===== config.mk =====
export PLATFORM = asap7
export DESIGN_NAME = reg_file
export DESIGN_NICKNAME = d
export VERILOG_FILES = /design/src/rtl/reg_file_pkg.sv /design/src/rtl/reg_scoreboard.sv /design/src/rtl/reg_file.sv
export SDC_FILE = /design/constraint.sdc
export NUM_CORES = 1
export LEC_CHECK = 0
export BUFFER_PORTS_ARGS = -buffer_cell BUFx2_ASAP7_75t_R
export CAP_MARGIN = 40
export CELL_PAD_IN_SITES_DETAIL_PLACEMENT = 1
export CELL_PAD_IN_SITES_GLOBAL_PLACEMENT = 1
export CORE_MARGIN = 1
export CORE_UTILIZATION = 49
export CORNER = TC
export CTS_BUF_LIST = BUFx8_ASAP7_75t_R
export CTS_CLUSTER_SIZE = 8
export DETAILED_ROUTE_END_ITERATION = 12
export GPL_TIMING_DRIVEN = 0
export PLACE_DENSITY = 0.85
export SLEW_MARGIN = 15
export SYNTH_ARGS = -nofsm -noshare
export SYNTH_HDL_FRONTEND = slang
export SYNTH_SLANG_ARGS = --single-unit

===== constraint.sdc =====
# times in ps, capacitances in fF
create_clock -name gclk -period 290 [get_ports gclk]
set_input_delay 29 -clock gclk [delete_from_list [all_inputs] [get_ports gclk]]
set_output_delay 29 -clock gclk [all_outputs]
set_load 0.5 [all_outputs]

===== src/rtl/reg_file_pkg.sv =====
// Shared definitions for the mini-RISC16 register file: word/address width macros,
// register count, scoreboard counter width and the counter-update decode helper.
`ifndef WORD_WIDTH
`define WORD_WIDTH 16
`endif
`ifndef REG_ADDR_WIDTH
`define REG_ADDR_WIDTH 3
`endif

package reg_file_pkg;

  localparam int WORD_W       = `WORD_WIDTH;
  localparam int ADDR_W       = `REG_ADDR_WIDTH;
  localparam int RF_NUM_REGS  = 2 ** ADDR_W;
  localparam int RF_CNT_WIDTH = 2;

  localparam logic [ADDR_W-1:0] R0 = '0;

  typedef enum logic [1:0] {
    CNT_HOLD = 2'd0,
    CNT_INC  = 2'd1,
    CNT_DEC  = 2'd2
  } cnt_op_e;

  // An issue and a writeback to the same register in one cycle cancel out.
  function automatic cnt_op_e cnt_op(input logic inc, input logic dec);
    cnt_op_e op;
    op = CNT_HOLD;
    if (inc && !dec) op = CNT_INC;
    else if (dec && !inc) op = CNT_DEC;
    return op;
  endfunction

endpackage


===== src/rtl/reg_scoreboard.sv =====
// Per-register in-flight write counters with pending lookup for two read ports and a
// sticky overflow/underflow error flag. RF_BYPASS_EN lets a same-cycle writeback retire.
module reg_scoreboard
  import reg_file_pkg::*;
#(
  parameter int NUM_REGS  = RF_NUM_REGS,
  parameter int CNT_WIDTH = RF_CNT_WIDTH
) (
  input  logic              clk,
  input  logic              rst,
  input  logic              issue_en,
  input  logic [ADDR_W-1:0] issue_addr,
  input  logic              wr_en,
  input  logic [ADDR_W-1:0] wr_addr,
  input  logic [ADDR_W-1:0] addr_a,
  input  logic [ADDR_W-1:0] addr_b,
  output logic              pend_a,
  output logic              pend_b,
  output logic              score_err
);

  localparam logic [CNT_WIDTH-1:0] CNT_MAX = '1;
  localparam logic [CNT_WIDTH-1:0] CNT_ONE = CNT_WIDTH'(1);

  logic [CNT_WIDTH-1:0] cnt [NUM_REGS];
  logic [NUM_REGS-1:0]  inc;
  logic [NUM_REGS-1:0]  dec;
  logic [NUM_REGS-1:0]  ovf;
  logic [NUM_REGS-1:0]  unf;
  logic [NUM_REGS-1:0]  pend;

  // Slot 0 never reserves: R0 is hardwired to zero.
  always_comb begin
    inc = '0;
    dec = '0;
    for (int r = 1; r < NUM_REGS; r++) begin
      inc[r] = issue_en && (issue_addr == ADDR_W'(r));
      dec[r] = wr_en && (wr_addr == ADDR_W'(r));
    end
  end

  always_comb begin
    ovf = '0;
    unf = '0;
    for (int r = 1; r < NUM_REGS; r++) begin
      ovf[r] = (cnt_op(inc[r], dec[r]) == CNT_INC) && (cnt[r] == CNT_MAX);
      unf[r] = (cnt_op(inc[r], dec[r]) == CNT_DEC) && (cnt[r] == '0);
    end
  end

  always_comb begin
    pend = '0;
    for (int r = 1; r < NUM_REGS; r++) begin
`ifdef RF_BYPASS_EN
      pend[r] = (cnt[r] != '0) && !(dec[r] && (cnt[r] == CNT_ONE));
`else
      pend[r] = (cnt[r] != '0);
`endif
    end
  end

  assign pend_a = pend[addr_a];
  assign pend_b = pend[addr_b];

  always_ff @(posedge clk) begin
    if (rst) begin
      for (int r = 0; r < NUM_REGS; r++) cnt[r] <= '0;
      score_err <= 1'b0;
    end else begin
      cnt[0] <= '0;
      for (int r = 1; r < NUM_REGS; r++) begin
        case (cnt_op(inc[r], dec[r]))
          CNT_INC: if (cnt[r] != CNT_MAX) cnt[r] <= cnt[r] + CNT_ONE;
          CNT_DEC: if (cnt[r] != '0)      cnt[r] <= cnt[r] - CNT_ONE;
          default: cnt[r] <= cnt[r];
        endcase
      end
      if ((|ovf) || (|unf)) score_err <= 1'b1;
    end
  end

endmodule


===== src/rtl/reg_file.sv =====
// mini-RISC16 architectural register file: one writeback port, two registered read ports,
// RAW scoreboard. Define RF_BYPASS_EN to forward same-edge writes into the read ports.
module reg_file
  import reg_file_pkg::*;
#(
  parameter int NUM_REGS  = RF_NUM_REGS,
  parameter int CNT_WIDTH = RF_CNT_WIDTH
) (
  input  logic              gclk,
  input  logic              rst,
  input  logic              RegWriteEnable,
  input  logic [ADDR_W-1:0] RegWriteAddr,
  input  logic [WORD_W-1:0] RegWriteData,
  input  logic              ReadEnable,
  input  logic [ADDR_W-1:0] ReadAddrA,
  input  logic [ADDR_W-1:0] ReadAddrB,
  output logic [WORD_W-1:0] ReadDataA,
  output logic [WORD_W-1:0] ReadDataB,
  output logic              BusyA,
  output logic              BusyB,
  input  logic              IssueEnable,
  input  logic [ADDR_W-1:0] IssueAddr,
  output logic              Stall,
  output logic              ScoreErr
);

  logic [WORD_W-1:0] regs [NUM_REGS];
  logic [WORD_W-1:0] rd_next_a;
  logic [WORD_W-1:0] rd_next_b;
  logic              pend_a;
  logic              pend_b;
  logic              wr_live;

  assign wr_live = RegWriteEnable && (RegWriteAddr != R0);

  reg_scoreboard #(
    .NUM_REGS  (NUM_REGS),
    .CNT_WIDTH (CNT_WIDTH)
  ) u_scoreboard (
    .clk        (gclk),
    .rst        (rst),
    .issue_en   (IssueEnable),
    .issue_addr (IssueAddr),
    .wr_en      (RegWriteEnable),
    .wr_addr    (RegWriteAddr),
    .addr_a     (ReadAddrA),
    .addr_b     (ReadAddrB),
    .pend_a     (pend_a),
    .pend_b     (pend_b),
    .score_err  (ScoreErr)
  );

  always_ff @(posedge gclk) begin
    if (rst) begin
      for (int r = 0; r < NUM_REGS; r++) regs[r] <= '0;
    end else if (wr_live) begin
      regs[RegWriteAddr] <= RegWriteData;
    end
  end

  // Without forwarding, a same-edge read sees the value held before the write lands.
  always_comb begin
    rd_next_a = regs[ReadAddrA];
    rd_next_b = regs[ReadAddrB];
`ifdef RF_BYPASS_EN
    if (wr_live && (RegWriteAddr == ReadAddrA)) rd_next_a = RegWriteData;
    if (wr_live && (RegWriteAddr == ReadAddrB)) rd_next_b = RegWriteData;
`endif
    if (ReadAddrA == R0) rd_next_a = '0;
    if (ReadAddrB == R0) rd_next_b = '0;
  end

  always_ff @(posedge gclk) begin
    if (rst) begin
      ReadDataA <= '0;
      ReadDataB <= '0;
      BusyA     <= 1'b0;
      BusyB     <= 1'b0;
    end else if (ReadEnable) begin
      ReadDataA <= rd_next_a;
      ReadDataB <= rd_next_b;
      BusyA     <= pend_a;
      BusyB     <= pend_b;
    end
  end

  assign Stall = ReadEnable && (pend_a || pend_b);

endmodule


==> flow_summary.json, run 1 <==
{
  "drc_errors": 0,
  "ios": 69,
  "hold_path_end": "regs[1][13]$_SDFFCE_PN0P_",
  "place_congestion": 0.6074,
  "yosys_warnings": 1,
  "final_cell_mix": "OA211x2 (215), DFFHQNx1 (159), INVx1 (142)",
  "grt_pass1_wl_um": 5800,
  "min_path_type": "in -> reg",
  "cp-end-kind": "primary output",
  "fp.dieH_um": 18.42,
  "ys_seq_area_frac": 0.3555,
  "status": "complete, but fails checks",
  "drt_first_pass_iters": 4,
  "pre_cts_ws_ps": 5.524,
  "critPathMaxFanout": 3,
  "synth_compound_area_frac": 0.3060,
  "mostFrequentLayoutCell": "OA211x2",
  "setup_tns_ps": -17.40,
  "cp-start-kind": "flop",
  "synthAdderAreaFrac": 0,
  "hold_slack_ps": 3.615,
  "max_freq_mhz": 3253,
  "ys_ff_latch": 161,
  "cts_tree": "done",
  "rr_startpoint": "u_scoreboard.cnt[3][0]$_SDFFCE_PN0P_",
  "cts-root-buf": "BUFx8",
  "synth_nets": 1126,
  "fillers": 1927,
  "hold_violations": 0,
  "critPathMaxStageDelay_ps": 58,
  "hpwl_um": 2935,
  "dpl-instance-area_um2": 139.6,
  "setup_viol": 1,
  "peakVddDrop_uv": 4205,
  "grt_start_max_net_pins": 17,
  "crit_top_cell": "NAND2x1",
  "reg2reg_slack_ps": 35,
  "drv_slew": 0,
  "drive_above_1_share": 0.4221,
  "min_from": "RegWriteData[13]",
  "fp.dieW_um": 18.42,
  "syn_inst": 1093,
  "worstSkewPairLatency_ps": 68,
  "slowest_stage": "DFFHQNx1",
  "final_util": 0.5532,
  "rr_worst_depth": 6,
  "synthSimpleGateAreaFrac": 0.2281,
  "r2r-end": "u_scoreboard.score_err$_SDFFE_PP0P_",
  "worst_pin_slew_ps": 84.83,
  "syn_avg_cell_area_um2": 0.1208,
  "leakagePower_uw": 0.1344,
  "rsz0062_at_grt": "yes",
  "cts_buffers": 17,
  "port_buffers": 55,
  "synth-xor-area-share": 0,
  "areaGrowthSynthToFinish_pct": 11.04,
  "dieArea_um2": 339.2,
  "wl_per_cell_um": 3.046,
  "slew_headroom": 0.7349,
  "grt_usage": 0.1389,
  "synth_cell_type_count": 32,
  "period_share": 1.060,
  "start_util": 0.4982,
  "dr.first_iter.drc_count": 301,
  "overflow": 0,
  "path_clk_slew_ps": 22,
  "required_ps": 261,
  "netlist_area_um2": 132.1,
  "fin_crit_ps": 307.4,
  "n_antenna_cell": 0,
  "core_um2": 265.1,
  "cts_buffer_depth": 2,
  "htree_levels": 4,
  "postLayoutSetupSlackWorst_ps": -17.40,
  "grt_pass1_vias": 10140,
  "clock_sinks": 161,
  "path_buf_inv": 1,
  "worst_clock_skew_ps": 7.014,
  "wl_um": 4002,
  "hold_depth": 2,
  "ant_nets": 0,
  "synth_comb_area_leader": "compound AO/OA/AOI/OAI gates",
  "final_nets": 1214,
  "stdcell_area_um2": 146.6,
  "failed_checks": "setup timing",
  "crit_arrival_ps": 278,
  "num_vias": 11190,
  "path_class": "reg -> out",
  "power_density_nw_per_um2": 10180,
  "crit_path_cell_trace": "NAND2x1 -> NOR2x1 -> OR3x1 -> AO221x1 -> NAND2x1 -> BUFx3",
  "critPathTopFamily": "simple AND/OR/NAND/NOR gates",
  "viasPerCell": 8.516,
  "cap_violations": 0,
  "row_count": 60
}
-- timing repair --
action	CTS	global route
setup buffers	12	2
pin swaps	7	5
setup endpoints to repair	1	1
endpoints found under the hold margin	7	0
hold buffers	1	0
gates resized for setup	5	0
-- cells by family (layout without fill, tap and decap cells) --
kind of cell           after synthesis  count (layout)
AOI/OAI and AO/OA                  354             354
DFF                                161             161
buffers and inverters              242             343
and+or+nand+nor                    336             336
-- area by class of cell --
| type | count | area, µm² | area share |
|---|---|---|---|
| well taps | 120 | 3.499 | 0.02386 |
| flip-flops and latches | 161 | 46.98 | 0.3203 |
| repair buffers | 70 | 5.322 | 0.03629 |
| inverters | 144 | 6.357 | 0.04335 |
| clock buffers | 17 | 2.974 | 0.02028 |
| multi-input cells | 690 | 70.60 | 0.4814 |
| clock inverters | 15 | 2.770 | 0.01889 |
| plain buffers | 97 | 8.150 | 0.05558 |
-- metal layers --
metal	global-route usage	routed length, µm
M5	0.02863	123
M4	0.03353	446
M3	0.3040	2029
M2	0.3036	1390
M6	0.0001811	3
M7	0.002481	9
-- how the worst max path moves through the flow --
stage | to | start | cells after the start
after detailed placement | Stall | ReadAddrB[1] | 8
after floorplan | u_scoreboard.score_err$_SDFFE_PP0P_ | u_scoreboard.cnt[3][0]$_SDFFCE_PN0P_ | 5
after global placement | Stall | ReadAddrB[1] | 8
final | Stall | u_scoreboard.cnt[2][0]$_SDFFCE_PN0P_ | 6
after CTS | Stall | u_scoreboard.cnt[4][1]$_SDFFCE_PN0P_ | 7
after global routing | Stall | u_scoreboard.cnt[2][0]$_SDFFCE_PN0P_ | 6
-- flip-flops by register name (all words and copies together), names as in the netlist --
| name | flops |
|---|---|
| ReadDataA | 16 |
| BusyA | 1 |
| u_scoreboard.score_err | 1 |
| BusyB | 1 |
| regs | 112 |
| ReadDataB | 16 |
| u_scoreboard.cnt | 14 |
-- Yosys cell counts, drive strengths merged --
library cell,n,area (µm²)
AO32,2,0.2333
AOI21,8,0.9331
BUF,98,8.223
NOR2,40,3.499
OA21,16,1.633
NAND2,128,11.31
AND2,11,0.9623
AND3,12,1.050
OA31,2,0.4374
AND5,2,0.2333
OR2,53,4.636
AO21,71,6.211
NOR3,1,0.1604
OR4,5,0.5103
OA211,215,25.08
AO221,35,5.103
INV,144,6.357
AO33,1,0.1458
OR3,66,5.774
NAND3,2,0.3208
AND4,15,1.545
OAI21,1,0.1166
AOI211,3,0.5249
DFFHQN,161,46.95
OR5,1,0.1166
-- power by group --
group / total, µW / switching (µW) / internal (µW)
clock network: 521 / 291 / 230
logic: 265 / 143 / 122
registers: 707 / 16.5 / 691
-- metrics by stage --
step / total power (µW) / instances
final: 1493 / 1314
after global routing: 1519 / 1314
after detailed placement: 991.1 / 1268
after CTS: 1489 / 1313
after global placement: 987.6 / 1268
after floorplan: 924.8 / 1093
Power figures use the tool's default switching activity.
==> run 2: changes to the inputs <==
Settings changed: CORE_UTILIZATION 49 to 48, CTS_BUF_LIST BUFx8_ASAP7_75t_R to BUFx16f_ASAP7_75t_R, PLACE_DENSITY 0.85 to 0.84.
==> flow_summary.json, run 2 (synthesized netlist as in run 1, its figures left out) <==
{
  "reg2reg_slack_ps": 42,
  "crit_arrival_ps": 271,
  "dieArea_um2": 345.5,
  "largest_register_ff_count": 112,
  "required_ps": 261,
  "fp.dieW_um": 18.59,
  "peakVddDrop_uv": 7233,
  "start_util": 0.4853,
  "grt_usage": 0.1394,
  "rr_worst_depth": 6,
  "wl_um": 4049,
  "period_share": 1.035,
  "clock_sinks": 161,
  "drv_slew": 0,
  "worstSkewPairLatency_ps": 62,
  "hpwl_um": 2936,
  "cts_buffer_depth": 2,
  "grt_pass1_vias": 10000,
  "path_class": "reg -> out",
  "critPathMaxFanout": 3,
  "rsz0062_at_grt": "yes",
  "postLayoutSetupSlackWorst_ps": -10.07,
  "ios": 69,
  "slew_headroom": 0.7368,
  "grt_start_max_net_pins": 17,
  "fp.dieH_um": 18.59,
  "path_clk_slew_ps": 15,
  "cp-start-kind": "flop",
  "rr_startpoint": "u_scoreboard.cnt[3][0]$_SDFFCE_PN0P_",
  "dpl-instance-area_um2": 139.6,
  "fillers": 1963,
  "drt_first_pass_iters": 4,
  "status": "complete, but fails checks",
  "cts_buffers": 17,
  "cts-root-buf": "BUFx16f",
  "overflow": 0,
  "drive_above_1_share": 0.4229,
  "htree_levels": 4,
  "row_count": 61,
  "final_nets": 1215,
  "cap_violations": 0,
  "place_congestion": 0.6050,
  "num_vias": 11230,
  "r2r-end": "u_scoreboard.score_err$_SDFFE_PP0P_",
  "hold_violations": 0,
  "mostFrequentLayoutCell": "OA211x2",
  "crit_path_end": "Stall",
  "port_buffers": 55,
  "dp.cells": 1270,
  "cts_tree": "done",
  "leakagePower_uw": 0.1398,
  "power_density_nw_per_um2": 11900,
  "fin_crit_ps": 300.1,
  "worst_clock_skew_ps": 7.037,
  "dr.first_iter.drc_count": 330,
  "reg_top3": "regs x112, ReadDataA x16, ReadDataB x16",
  "stdcell_area_um2": 148.9,
  "crit_start": "u_scoreboard.cnt[2][0]$_SDFFCE_PN0P_",
  "max_freq_mhz": 3333,
  "n_antenna_cell": 0,
  "multi_input_area_um2": 70.60,
  "drc_errors": 0,
  "regArea_um2": 46.98,
  "areaGrowthSynthToFinish_pct": 12.77,
  "ant_nets": 0,
  "wl_per_cell_um": 3.077,
  "worst_pin_slew_ps": 84.22,
  "cp-end-kind": "primary output",
  "final_cell_mix": "OA211x2 (215), DFFHQNx1 (159), INVx1 (141)",
  "final_cells": 1316,
  "min_path_type": "in -> reg",
  "viasPerCell": 8.534,
  "failed_checks": "setup timing",
  "top_register": "regs",
  "setup_viol": 1,
  "grt_pass1_wl_um": 5836,
  "core_um2": 272.2
}
[run 2: cell types whose count changed in the layout (fill, tap and decap cells not counted), sizes merged]
cell / previous run / this run
CKINVDC: 6 / 3
BUF: 184 / 187
[run 2: how the worst min path moves through the flow]
stage	startpoint	cells past startpoint	slack, ps	endpoint
finish	RegWriteData[14]	2	12	regs[1][14]$_SDFFCE_PN0P_
global route	RegWriteData[3]	2	12	regs[3][3]$_SDFFCE_PN0P_
CTS	RegWriteData[14]	2	9	regs[1][14]$_SDFFCE_PN0P_
detailed placement	rst	2	66	BusyA$_SDFFE_PP0P_
global placement	rst	2	66	BusyB$_SDFFE_PP0P_
floorplan	RegWriteData[1]	1	48	regs[1][1]$_SDFFCE_PN0P_
[run 2: area by class of cell]
class / count / share of cell area
Buffer: 98 / 0.05531
Inverter: 144 / 0.04268
Clock buffer: 19 / 0.04092
Sequential cell: 161 / 0.3154
Tap cell: 122 / 0.02389
Clock inverter: 12 / 0.01204
Timing Repair Buffer: 70 / 0.03573
Multi-Input combinational cell: 690 / 0.4740
[run 2: per-layer routing]
metal	up-vias	wire [µm]	GRT usage	share of wire
M1	4006	-	-	-
M2	6204	1407	0.3124	0.35
M3	904	2079	0.3103	0.51
M4	115	454	0.02216	0.11
M5	2	107	0.02708	0.026
M6	0	0	0	0
M7	-	0	0	0
[run 2: where the power goes]
group	switching [µW]	internal, µW	total, µW
Sequential	16.6	698	715
Combinational	144	122	266
Clock	321	470	792
Total	482	1290	1770
[run 2: repair_timing]
item	CTS	global route
hold buffers	1	0
pin swaps	7	2
setup buffers	13	1
setup endpoints to repair	1	1
endpoints found under the hold margin	4	0
resized for setup	5	0
[run 2: stage by stage]
stage | utilization | setup TNS, ps | hold slack (ps) | setup slack [ps] | total power [µW]
6_report | 0.5473 | -10.07 | 12.48 | -10.07 | 1773
5_1_grt | 0.5473 | -15.33 | 12.07 | -15.33 | 1801
4_1_cts | 0.5469 | -10.11 | 9.283 | -10.11 | 1768
3_5_place_dp | 0.5131 | 0 | 65.89 | 5.638 | 990.9
3_3_place_gp | 0.5131 | 0 | 65.61 | 3.400 | 987.8
2_1_floorplan | - | 0 | 48.40 | 58.32 | 924.8
[run 2: critical path, stage by stage (launching register included)]
cell and delay [ps]:
DFFHQNx1 57, NAND2x1 30, NOR2x1 15, OR3x1 33, AO221x1 39, NAND2x1 15
BUFx3 19
==> run 3: changes to the inputs <==
Settings changed: ABC_AREA set to 1.
==> flow_summary.json, run 3 <==
{
  "slew_headroom": 0.6545,
  "synth_cell_type_count": 35,
  "min_path_type": "in -> reg",
  "place_congestion": 0.6152,
  "cap_violations": 0,
  "n_antenna_cell": 0,
  "yosys-top-cells-area": "DFFHQNx1 (35%), AO21x1 (10%), AO32x1 (8.3%)",
  "drt_first_pass_iters": 6,
  "wl_m2_um": 1465,
  "power_frac_seq": 0.387,
  "hold_violations": 0,
  "pre_cts_ws_ps": 18.96,
  "worst_pin_slew_ps": 110.6,
  "cts_buffers": 17,
  "grt_usage": 0.1366,
  "swShare": 0.2788,
  "drv_slew": 0,
  "port_buffers": 64,
  "dr_wl_m4_um": 478,
  "row_count": 61,
  "rsz0062_at_grt": "yes",
  "rr_startpoint": "u_scoreboard.cnt[4][1]$_SDFFCE_PN0P_",
  "largest_register_ff_count": 112,
  "clock_sinks": 161,
  "clkPwrFrac": 0.455,
  "cts_buffer_depth": 2,
  "yosys_warnings": 1,
  "m3WireLength_um": 1920,
  "htree_levels": 4,
  "grt_pass1_vias": 10210,
  "overflow": 0,
  "synth_nets": 1182,
  "failed_checks": "setup timing",
  "ys_seq_area_frac": 0.3470,
  "core_um2": 275.7,
  "worstSkewPairLatency_ps": 62,
  "wl_um": 3935,
  "hold_depth": 2,
  "min_from": "RegWriteData[0]",
  "drive_above_1_share": 0.2367,
  "fp.dieW_um": 18.79,
  "final_nets": 1279,
  "num_vias": 11040,
  "reg2reg_slack_ps": 56,
  "power.total_uw": 1835,
  "syn_inst": 1149,
  "ant_nets": 0,
  "synth.cells.most_frequent": "INVx1 (172), DFFHQNx1 (161), AO21x1 (156)",
  "cp-start-kind": "flop",
  "cts-root-buf": "BUFx16f",
  "areaGrowthSynthToFinish_pct": 12.93,
  "internal_power_uw": 1323,
  "fp.dieH_um": 18.79,
  "ios": 69,
  "power_density_nw_per_um2": 12010,
  "period_share": 1.014,
  "final_cell_mix": "INVx1 (172), DFFHQNx1 (161), AO21x1 (156)",
  "regArea_um2": 46.95,
  "start_util": 0.4907,
  "postLayoutSetupSlackWorst_ps": -4.115,
  "max_freq_mhz": 3400,
  "dieArea_um2": 353.0,
  "peakVddDrop_uv": 6551,
  "setup_viol": 1,
  "synth_top_area_share": 0.3470,
  "fillers": 2016,
  "fin_crit_ps": 294.1,
  "ys_ff_latch": 161,
  "rr_worst_depth": 8,
  "p_sw_uw": 511.5,
  "hold_path_end": "regs[2][0]$_SDFFCE_PN0P_",
  "r2r-end": "BusyA$_SDFFE_PP0P_",
  "syn_avg_cell_area_um2": 0.1178,
  "hpwl_um": 2997,
  "top_register": "regs",
  "synth_area_leader_cell": "DFFHQNx1",
  "mostFrequentLayoutCell": "INVx1",
  "path_class": "reg -> out",
  "drc_errors": 0,
  "netlist_area_um2": 135.3,
  "status": "complete, but fails checks",
  "yosysMostFrequentCell": "INVx1",
  "cp-end-kind": "primary output",
  "crit_arrival_ps": 265,
  "critPathMaxFanout": 5,
  "wl_per_cell_um": 2.849,
  "p_comb_frac": 0.158,
  "dr.first_iter.drc_count": 215,
  "synth_ff_type": "DFFHQNx1",
  "cts_tree": "done",
  "leakagePower_uw": 0.1310,
  "grt_start_max_net_pins": 17,
  "viasPerCell": 7.997,
  "path_clk_slew_ps": 13,
  "synthArstFlopShare": 0,
  "worst_clock_skew_ps": 5.497,
  "grt_pass1_wl_um": 5828,
  "multi_input_area_um2": 73.51,
  "reg_top3": "regs x112, ReadDataA x16, ReadDataB x16",
  "required_ps": 261
}
run 3: timing repair:
item	CTS	global route
setup buffers	12	1
gates cloned	0	0
hold buffers	1	0
pin swaps	4	4
endpoints found under the hold margin	2	0
endpoints found under the setup margin	1	1
resized for setup	3	0
run 3: through the flow:
step                      std cells  utilization  cell area [µm²]  setup TNS (ps)  hold WS [ps]
after global routing           1381       0.5542            152.8          -15.27         3.264
after floorplan                1149            -            135.3               0         37.61
final                          1381       0.5542            152.8          -4.115         2.961
after CTS                      1380       0.5539            152.7          -5.220         1.912
after global placement         1335       0.5206            143.5               0         52.10
after detailed placement       1335       0.5206            143.5               0         52.96
run 3: metal layers:
layer | track usage | vias up | share of wire
M7 | 0 | - | 0
M1 | - | 4124 | -
M2 | 0.3244 | 6094 | 0.37
M4 | 0.02836 | 62 | 0.12
M5 | 0.02497 | 0 | 0.018
M3 | 0.2850 | 764 | 0.49
M6 | 0 | 0 | 0
run 3: power groups by stage:
stage	registers, µW	clock network (µW)	logic [µW]
after floorplan	729	0	206
after global placement	731	0	274
after detailed placement	732	0	276
after CTS	711	834	287
after global routing	711	852	301
final	711	835	289
run 3: how the worst max path moves through the flow:
stage	startpoint	endpoint	slack, ps	depth (start not counted)
after global placement	ReadAddrA[2]	Stall	21	9
after global routing	u_scoreboard.cnt[4][1]$_SDFFCE_PN0P_	Stall	-15	7
after detailed placement	ReadAddrA[2]	Stall	19	9
after floorplan	u_scoreboard.cnt[4][0]$_SDFFCE_PN0P_	u_scoreboard.cnt[4][0]$_SDFFCE_PN0P_	75	5
after CTS	u_scoreboard.cnt[4][0]$_SDFFCE_PN0P_	Stall	-5	7
final	u_scoreboard.cnt[6][0]$_SDFFCE_PP0P_	Stall	-4	7
run 3: critical path, cell delays in order, from the launching register on:
cell,delay [ps]
DFFHQNx1,58
AND2x4,28
INVx1,14
OA21x2,25
AO21x1,24
OAI21x1,21
NAND2x1,13
BUFx3,19
run 3: area by class of cell:
cell class / count / share of cell area
Clock buffer: 21 / 0.04408
Multi-Input combinational cell: 720 / 0.4811
Buffer: 83 / 0.04303
Sequential cell: 161 / 0.3073
Clock inverter: 11 / 0.008111
Tap cell: 122 / 0.02328
Timing Repair Buffer: 78 / 0.03855
Inverter: 185 / 0.05458
run 3: cells by family after synthesis:
| kind of cell | count (synthesis) | share of synthesized area |
|---|---|---|
| buf+inv | 268 | 0.1101 |
| compound gates | 419 | 0.3311 |
| flops | 161 | 0.3470 |
| simple gates | 300 | 0.2106 |
| xor+xnor | 1 | 0.001185 |
